## src/rtl/sr_flop_bank.sv

```systemverilog
// Bank of WIDTH independent clocked set/clear flip-flops with run-time S=R=1 resolution,
// per-channel conflict pulses, a sticky conflict flag and a saturating conflict counter.
module sr_flop_bank #(
    parameter int unsigned      WIDTH     = 8,
    parameter int unsigned      CNT_W     = 8,
    parameter logic [WIDTH-1:0] RESET_VAL = '0
) (
    input  logic             clk,
    input  logic             reset,
    input  logic             en,
    input  logic [1:0]       mode,
    input  logic [WIDTH-1:0] set,
    input  logic [WIDTH-1:0] clr,
    input  logic             cnt_clr,
    output logic [WIDTH-1:0] q,
    output logic [WIDTH-1:0] qbar,
    output logic [WIDTH-1:0] conflict,
    output logic             conflict_sticky,
    output logic [CNT_W-1:0] conflict_cnt
);

    typedef enum logic [1:0] {
        ModeHold   = 2'b00,
        ModeSet    = 2'b01,
        ModeClr    = 2'b10,
        ModeToggle = 2'b11
    } mode_e;

    localparam logic [CNT_W-1:0] CntMax = {CNT_W{1'b1}};

    logic [WIDTH-1:0] state_q, state_d;
    logic [WIDTH-1:0] conflict_q, conflict_d;
    logic             sticky_q, sticky_d;
    logic [CNT_W-1:0] cnt_q, cnt_d;
    logic             any_conflict;
    mode_e            mode_sel;

    assign mode_sel = mode_e'(mode);

    // Per-channel next state; channels never look at each other.
    always_comb begin
        state_d = state_q;
        if (en) begin
            for (int i = 0; i < int'(WIDTH); i++) begin
                case ({set[i], clr[i]})
                    2'b10: state_d[i] = 1'b1;
                    2'b01: state_d[i] = 1'b0;
                    2'b11: begin
                        case (mode_sel)
                            ModeSet:    state_d[i] = 1'b1;
                            ModeClr:    state_d[i] = 1'b0;
                            ModeToggle: state_d[i] = ~state_q[i];
                            default:    state_d[i] = state_q[i];
                        endcase
                    end
                    default: state_d[i] = state_q[i];
                endcase
            end
        end
    end

    assign conflict_d   = en ? (set & clr) : '0;
    assign any_conflict = |conflict_d;

    // Clear beats a simultaneous conflict; the pulse mask is not affected by cnt_clr.
    always_comb begin
        cnt_d    = cnt_q;
        sticky_d = sticky_q;
        if (cnt_clr) begin
            cnt_d    = '0;
            sticky_d = 1'b0;
        end else if (any_conflict) begin
            sticky_d = 1'b1;
            if (cnt_q != CntMax) begin
                cnt_d = cnt_q + CNT_W'(1);
            end
        end
    end

    always_ff @(posedge clk or posedge reset) begin
        if (reset) begin
            state_q    <= RESET_VAL;
            conflict_q <= '0;
            sticky_q   <= 1'b0;
            cnt_q      <= '0;
        end else begin
            state_q    <= state_d;
            conflict_q <= conflict_d;
            sticky_q   <= sticky_d;
            cnt_q      <= cnt_d;
        end
    end

    // qbar is derived from the same register so it can never match q.
    assign q               = state_q;
    assign qbar            = ~state_q;
    assign conflict        = conflict_q;
    assign conflict_sticky = sticky_q;
    assign conflict_cnt    = cnt_q;

endmodule

```

## config.mk

```make
export PLATFORM = asap7
export DESIGN_NAME = sr_flop_bank
export DESIGN_NICKNAME = d
export VERILOG_FILES = /design/src/rtl/sr_flop_bank.sv
export SDC_FILE = /design/constraint.sdc
export NUM_CORES = 1
export LEC_CHECK = 0
export ABC_AREA = 1
export BUFFER_PORTS_ARGS = -buffer_cell BUFx2_ASAP7_75t_R
export CAP_MARGIN = 20
export CORE_MARGIN = 1
export CORE_UTILIZATION = 30
export CORNER = BC
export DETAILED_ROUTE_END_ITERATION = 10
export SLEW_MARGIN = 40
export SYNTH_ARGS = -nofsm -noshare
export SYNTH_HDL_FRONTEND = slang
export SYNTH_SLANG_ARGS = --single-unit
```

## constraint.sdc

```tcl
# times in ps, capacitances in fF
create_clock -name clk -period 200 [get_ports clk]
set_input_delay 40 -clock clk [delete_from_list [all_inputs] [get_ports clk]]
set_output_delay 40 -clock clk [all_outputs]
set_load 5 [all_outputs]
```

==> metrics, run 1 <==
Synth Register Bits=25; leading area contributor after synthesis=DFFASRHQNx1; Synth top area share=0.367; unrepaired setup endpoints after global routing=no; cts repair resizes=0; sequential share of the synthesized area=0.367; # diodes=0; share of layout cells above drive strength 1=0.343; Synth area leaders=DFFASRHQNx1 (37%), OAI21x1 (11%), INVx1 (6.9%), NOR2x1 (5.1%), NAND3x1 (5.0%); Power Density=14100 nW/µm²; Rel. slew slack=0.787; peak supply drop=3.00 mV; Vias=1878; Core Util, Final=0.388; critical path's top delay family=simple AND/OR/NAND/NOR gates; Fin Setup TNS=0 ps; CTS Root Cell=BUFx2; Area Growth Syn to Fin=27.1%; reg2reg setup slack=13 ps; Worst Setup Start Kind=flip-flop; top post-synthesis cells by count=INVx1 (41), DFFASRHQNx1 (25), OAI21x1 (24), NOR2x1 (15), AO21x1 (12); # IOs=55; global-route wire length before repair=808 µm; Clock Skew=4.34 ps; worst path required time=224 ps; crit path from=conflict_cnt[3]; status=complete, no violations; clk slew on worst S/H paths=34 ps; slowest stage delay, CP=56 ps; Post-CTS Setup Bufs=0; worst-case clock buffer depth=2; Peak Freq=5340 MHz; starting DRC count in detailed routing=25; static leakage=roughly 0.015 µW; Post-Synthesis Cells=~190; Num Clock Sinks=25; Die Footprint=between 100 and 150 µm²; first drt pass iteration count=2; Routed Antenna Nets=0; die width=11.3 µm; Reg2Reg Launch Point=conflict_cnt[3]; Setup Crit Path Kind=flip-flop to flip-flop; Worst Hold Class=primary input to async pin; final slew viol count=0; hold_buf cts=0; largest net degree at the start of global routing=26; Total Wirelength=between 400 and 500 µm; global route overflow=0; crit path time final=187 ps; FF-to-FF End=conflict_cnt[4]; worst reg-to-reg path cell count=6; async set-or-reset flop fraction in the synthesized netlist=1.00; WP buf/inv=1; Syn Area/Cell=~0.13 µm²; Worst Tran Pin Value=about 70 ps; cts bufs inserted=3; die height=between 10 and 15 µm; hold slack=between 15 and 20 ps; number of vias per cell=about 5.5; Core ar.=approximately 85 µm²; Mapped Area=25.8 µm²; TritonCTS clock tree=built; Initial Util=0.305; number of max-cap violations=0; crit share post-route=0.936; Worst EP arrival=211 ps; Worst-Skew Late Latency=38 ps; crit path capture type=flip-flop; Netlist cell types=23; routed len/inst=1.45 µm; CP max-delay cell=DFFASRHQNx1; Yosys Warn Count=1; GRT Resource Usage Total=0.0501; crit-path cells=NOR2x1, INVx1, NOR3x1, NAND3x2, NAND3x1, NAND2x2; row count=34; post-DP HPWL=about 410 µm; Cell Area, Placed=32.4 µm²; vias in the first global route=between 1500 and 2000; # DRC=0; CP Max Fanout=6; final instance area=roughly 33 µm²; NumNets Final=297; dominant synthesized flop cell=DFFASRHQNx1; Placer Congestion=0.507; Final Hold Viols=0; setup violators final=0; PortBufs=54; H-tree Lvls=1; most common cell in the netlist=INVx1
layout make-up:
type	instances	area, µm²
Fill cell	427	51.9
Multi-Input combinational cell	114	13.3
Tie cell	25	1.09
Sequential cell	25	9.48
Tap cell	68	1.98
Timing Repair Buffer	57	4.20
Inverter	49	2.35
Clock buffer	4	0.452
stage by stage:
stage / cells / power [µW] / worst slack (ps)
floorplan: 217 / 306 / 23.9
global placement: 338 / 355 / 20.6
detailed placement: 338 / 355 / 18.2
CTS: 342 / 468 / 12.6
global route: 342 / 481 / 5.96
finish: 342 / 464 / 12.7
where the power goes:
part | switching, µW | internal [µW] | total, µW
Clock | 59.7 | 54.6 | 114
Sequential | 14.7 | 149 | 164
Combinational | 120 | 65.4 | 186
Total | 195 | 269 | 464
worst reg2reg max path, stage by stage (launching register included):
cell         delay [ps]
DFFASRHQNx1          56
NOR2x1               22
INVx1                21
NOR3x1               25
NAND3x2              27
NAND3x1              16
NAND2x2               9
worst max path at each step:
stage                           end  slack, ps  cells after the start
finish              conflict_cnt[4]         13                      6
global route        conflict_cnt[4]          6                      6
CTS                 conflict_cnt[4]         13                      6
detailed placement  conflict_cnt[2]         18                      6
global placement    conflict_cnt[0]         21                      6
floorplan           conflict_cnt[4]         24                      6
flip-flops by register name (all words and copies together) (netlist names):
register / count
conflict_cnt: 8
conflict: 8
q: 8
conflict_sticky: 1
cells in the final DEF, fill, tap and decap left out, types with 5 or more instances in the layout:
cell         instances
NOR2x1              15
TIEHIx1             25
OA21x2              10
INVx2                7
NAND2x1             11
NAND3x1              8
BUFx2               57
NAND2x2              7
OAI21x1             24
INVx1               41
AO21x1              12
DFFASRHQNx1         25
AOI21x1              5
AO22x1               8
kinds of logic (layout without fill, tap and decap cells):
| kind of cell | count (synthesis) | in the layout | share of synthesized area |
|---|---|---|---|
| DFF | 25 | 25 | 0.367 |
| xor gates and xnor gates | 1 | 1 | 0.00621 |
| and+or+nand+nor | 54 | 54 | 0.257 |
| other | 1 | 25 | 0.00169 |
| buffers and inverters | 53 | 110 | 0.117 |
| AOI/OAI and AO/OA | 59 | 59 | 0.252 |
metal layers:
| layer | vias to the layer above | routed length (µm) | track usage |
|---|---|---|---|
| M4 | 24 | 54 | 0.0287 |
| M5 | 0 | 13 | 0.0104 |
| M3 | 92 | 226 | 0.0892 |
| M7 | - | 0 | 0 |
| M6 | 0 | 0 | 0 |
| M1 | 743 | - | - |
| M2 | 1019 | 201 | 0.118 |
No activity file was read; power rests on OpenSTA's default activity.
==> run 2, diff against run 1 <==
--- a/config.mk
+++ b/config.mk
@@ -12,6 +12,7 @@
 export CORE_UTILIZATION = 30
 export CORNER = BC
 export DETAILED_ROUTE_END_ITERATION = 10
+export RECOVER_POWER = 100
 export SLEW_MARGIN = 40
 export SYNTH_ARGS = -nofsm -noshare
 export SYNTH_HDL_FRONTEND = slang
==> metrics, run 2 (synthesized netlist as in run 1, its figures left out) <==
Worst EP arrival=149 ps (-63 ps); Peak Freq=5300 MHz (-0.73%); first drt pass iteration count=2 (unchanged); clk slew on worst S/H paths=34 ps (about the same); GRT Resource Usage Total=0.0501 (unchanged); Vias=1873 (-0.27%); post-route insts no fill=342 (unchanged); routed len/inst=1.45 µm (-0.20%); final slew viol count=0 (unchanged); Detail Route M3 WL=223 µm (-1.3%); WL M4=55 µm (+1.9%); TritonCTS clock tree=built; hold_buf cts=0 (unchanged); global route overflow=0 (unchanged); Num Clock Sinks=25 (unchanged); worst-case clock buffer depth=2 (unchanged); die width=11.3 µm (unchanged); Total Wirelength=495 µm (-0.20%); number of max-cap violations=0 (unchanged); crit-path cells=INVx1, BUFx2; DP Cell Count=338 (unchanged); Worst Setup Start Kind=flip-flop; Rel. slew slack=0.708 (-0.0790); PortBufs=54 (unchanged); H-tree Lvls=1 (unchanged); Final Hold Viols=0 (unchanged); row count=34 (unchanged); cts repair resizes=0 (unchanged); Power, Total=459 µW (-1.0%); NumNets Final=297 (unchanged); Clock Skew=4.52 ps (+0.174 ps); crit path time final=189 ps (+1.37 ps); most common cell after layout, fill and taps aside=BUFx2; hold slack=14.8 ps (-3.66 ps); Worst-Skew Late Latency=38 ps (about the same); global-route wire length before repair=808 µm (unchanged); largest net degree at the start of global routing=26 (unchanged); crit share post-route=0.943 (+0.00684); CP Max Fanout=4 (-2); setup violators final=0 (unchanged); share of layout cells above drive strength 1=0.314 (-0.0292); Core ar.=84.8 µm² (unchanged); cts bufs inserted=3 (unchanged); Initial Util=0.305 (unchanged); Power Density=14200 nW/µm² (+0.33%); Worst Hold Class=primary input to flip-flop; die height=11.3 µm (unchanged); static leakage=0.0141 µW (-2.9%); number of vias per cell=5.48 (-0.27%); Placer Congestion=0.507 (unchanged); peak supply drop=2.95 mV (-1.7%); vias in the first global route=1735 (unchanged); Die Footprint=127 µm² (unchanged); unrepaired setup endpoints after global routing=no; Setup Crit Path Kind=flip-flop to primary output; post-DP HPWL=407 µm (unchanged); crit path capture type=primary output; CTS Root Cell=BUFx2; wl on M2=202 µm (+0.50%); Fin Setup TNS=0 ps (unchanged); # diodes=0 (unchanged); Post-CTS Setup Bufs=0 (unchanged); Area Growth Syn to Fin=25.5%; most frequent cells in the layout=BUFx2 (58), INVx1 (48), DFFASRHQNx1 (25), TIEHIx1 (25), OAI21x1 (24); CP max-delay cell=DFFASRHQNx1; reg2reg setup slack=16 ps (+3 ps); worst path required time=160 ps (-64 ps); # IOs=55 (unchanged); starting DRC count in detailed routing=27 (+8.0%); slowest stage delay, CP=57 ps (+2 ps); status=complete, no violations; # DRC=0 (unchanged); Routed Antenna Nets=0 (unchanged); Worst Tran Pin Value=93.4 ps (+25.3 ps)
-- run 2: cell types whose count changed in the layout (fill, tap and decap cells not counted) --
cell | before | now
INVx1 | 41 | 48
INVx2 | 7 | 1
AND3x2 | 0 | 1
AND3x4 | 1 | 0
BUFx2 | 57 | 58
BUFx3 | 3 | 2
INVx8 | 1 | 0
NAND3x1 | 8 | 9
NAND3x2 | 2 | 1
-- run 2: report_power, final --
part / switching [µW] / internal (µW) / total (µW)
Sequential: 13.7 / 149 / 163
Combinational: 118 / 64.3 / 183
Clock: 59.2 / 54.6 / 114
-- run 2: path summary, 6_finish.rpt --
kind | from | end | cells after the start
setup / recovery | conflict_cnt[5] | conflict_cnt[5] | 2
hold / removal | en | conflict[6] | 2
setup reg to reg | conflict_cnt[3] | conflict_cnt[4] | 6
hold reg to reg | conflict_sticky | conflict_sticky | 2
max in group asynchronous | reset | q[0] | 3
min in group asynchronous | reset | conflict_cnt[5] | 3
-- run 2: cell type report --
cell class | instances | area, µm²
Fill cell | 436 | 52.4
Multi-Input combinational cell | 114 | 13.1
Tap cell | 68 | 1.98
Timing Repair Buffer | 57 | 4.18
Inverter | 49 | 2.16
Sequential cell | 25 | 9.48
Clock buffer | 4 | 0.452
Tie cell | 25 | 1.09
-- run 2: critical path, delay by kind of cell, from the launching register on --
family                 cells  cell delay, ps
buffers and inverters      2              52
flip-flops                 1              57
-- run 2: per-stage QoR --
step / utilization / instance area (µm²) / setup slack (ps)
2_1_floorplan: - / 26.9 / 23.9
3_3_place_gp: 0.382 / 32.4 / 20.6
3_5_place_dp: 0.382 / 32.4 / 18.2
4_1_cts: 0.388 / 32.8 / 12.6
5_1_grt: 0.382 / 32.4 / 3.93
6_report: 0.382 / 32.4 / 11.3
-- run 2: layer usage --
layer  vias up  part of all wire  track usage
M1         744                 -            -
M2        1011              0.41        0.118
M3          94              0.45       0.0892
M4          24              0.11       0.0287
M5           0             0.026       0.0104
M6           0                 0            0
M7           -                 0            0
==> run 3, diff against run 2 <==
--- a/config.mk
+++ b/config.mk
@@ -12,6 +12,8 @@
 export CORE_UTILIZATION = 30
 export CORNER = BC
 export DETAILED_ROUTE_END_ITERATION = 10
+export GPL_ROUTABILITY_DRIVEN = 0
+export PLACE_DENSITY_LB_ADDON = 0.08
 export RECOVER_POWER = 100
 export SLEW_MARGIN = 40
 export SYNTH_ARGS = -nofsm -noshare
==> metrics, run 3 (synthesized netlist as in run 1, its figures left out) <==
share of layout cells above drive strength 1=0.322 (+0.00860); GRT Resource Usage Total=0.0517 (+0.00158); # fillers=480 (+10%); CP max-delay cell=DFFASRHQNx1; Die Footprint=127 µm² (unchanged); Clock Skew=4.05 ps (-0.465 ps); row count=34 (unchanged); Post-CTS Setup Bufs=0 (unchanged); first drt pass iteration count=3 (+1); Area Growth Syn to Fin=26.0%; Num Clock Sinks=25 (unchanged); Vias=1818 (-2.9%); static leakage=0.0142 µW (+0.99%); crit share post-route=0.930 (-0.0131); Rel. slew slack=0.725 (+0.0174); routed len/inst=1.47 µm (+1.4%); Final WS setup=14.0 ps (+2.63 ps); H-tree Lvls=1 (unchanged); die height=11.3 µm (unchanged); Worst EP arrival=146 ps (-3 ps); post-DP HPWL=417 µm (+2.3%); number of vias per cell=5.28 (-3.5%); Placement Setup Slack=23.4 ps (+5.12 ps); hold_buf cts=0 (unchanged); Initial Util=0.305 (unchanged); crit-path cells=INVx1, BUFx2; global-route wire length before repair=833 µm (+3.1%); unrepaired setup endpoints after global routing=no; Cell Area, Placed=32.6 µm² (+0.54%); CP Max Fanout=4 (unchanged); Worst Setup Start Kind=flip-flop; final slew viol count=0 (unchanged); status=complete, no violations; Worst Tran Pin Value=87.9 ps (-5.56 ps); CTS Root Cell=BUFx2; Setup Crit Path Kind=flip-flop to primary output; Peak Freq=5380 MHz (+1.4%); PortBufs=54 (unchanged); peak supply drop=2.74 mV (-7.4%); clk slew on worst S/H paths=34 ps (about the same); DP Cell Count=340 (+0.59%); most common cell after layout, fill and taps aside=BUFx2; Core ar.=84.8 µm² (unchanged); slowest stage delay, CP=56 ps (about the same); post-route insts no fill=344 (+0.58%); die width=11.3 µm (unchanged); setup violators final=0 (unchanged); global route overflow=0 (unchanged); Power Density=13300 nW/µm² (-5.9%); crit path time final=186 ps (-2.63 ps); hold slack=13.3 ps (-1.45 ps); crit path capture type=primary output; Worst Hold Class=primary input to flip-flop; vias in the first global route=1885 (+8.6%); cts repair resizes=0 (unchanged); Fin Setup TNS=0 ps (unchanged); final instance area=32.6 µm² (+0.45%); NumNets Final=299 (+0.67%); # DRC=0 (unchanged); # diodes=0 (unchanged); Final Hold Viols=0 (unchanged); worst-case clock buffer depth=2 (unchanged); worst path required time=160 ps (about the same); most frequent cells in the layout=BUFx2 (59), INVx1 (47), DFFASRHQNx1 (25), TIEHIx1 (25), OAI21x1 (24); Total Wirelength=505 µm (+2.0%); number of max-cap violations=0 (unchanged); starting DRC count in detailed routing=33 (+22%); Worst-Skew Late Latency=38 ps (about the same); largest net degree at the start of global routing=26 (unchanged); cts bufs inserted=3 (unchanged); Routed Antenna Nets=0 (unchanged); # IOs=55 (unchanged); TritonCTS clock tree=built
==> run 3: area by class of cell <==
class / count / area, µm² / area share
Sequential cell: 25 / 9.48 / 0.291
Timing Repair Buffer: 59 / 4.36 / 0.134
Multi-Input combinational cell: 114 / 13.2 / 0.405
Tie cell: 25 / 1.09 / 0.0336
Inverter: 49 / 2.17 / 0.0667
Tap cell: 68 / 1.98 / 0.0609
Clock buffer: 4 / 0.292 / 0.00896
==> run 3: metrics by stage <==
stage / utilization / total power [µW]
floorplan: - / 306
global placement: 0.384 / 356
detailed placement: 0.384 / 356
CTS: 0.388 / 442
global route: 0.384 / 451
finish: 0.384 / 434
==> run 3: worst paths after layout <==
| kind | end | cells past startpoint | slack [ps] | startpoint |
|---|---|---|---|---|
| setup reg to reg | conflict_cnt[3] | 6 | 23 | conflict_cnt[4] |
| max in group asynchronous | q[3] | 3 | 153 | reset |
| setup / recovery | conflict_cnt[5] | 2 | 14 | conflict_cnt[5] |
| hold reg to reg | conflict_sticky | 2 | 51 | conflict_sticky |
| min in group asynchronous | conflict_cnt[5] | 3 | 28 | reset |
| hold / removal | conflict[6] | 2 | 13 | en |
==> run 3: power breakdown <==
group	internal [µW]	switching, µW
clock network	27.0	59.9
logic	65.0	119
registers	149	13.6
==> run 3: critical path: cells and delay by family, from the launching register on <==
kind                   cells  cell delay (ps)
DFF                        1               56
buffers and inverters      2               51
==> run 3: metal layers <==
metal | share of wire | wire (µm) | up-vias | GRT usage
M1 | - | - | 748 | -
M2 | 0.38 | 194 | 967 | 0.110
M3 | 0.48 | 243 | 75 | 0.103
M4 | 0.089 | 45 | 28 | 0.0207
M5 | 0.046 | 23 | 0 | 0.0188
M6 | 0 | 0 | 0 | 0
M7 | 0 | 0 | - | 0
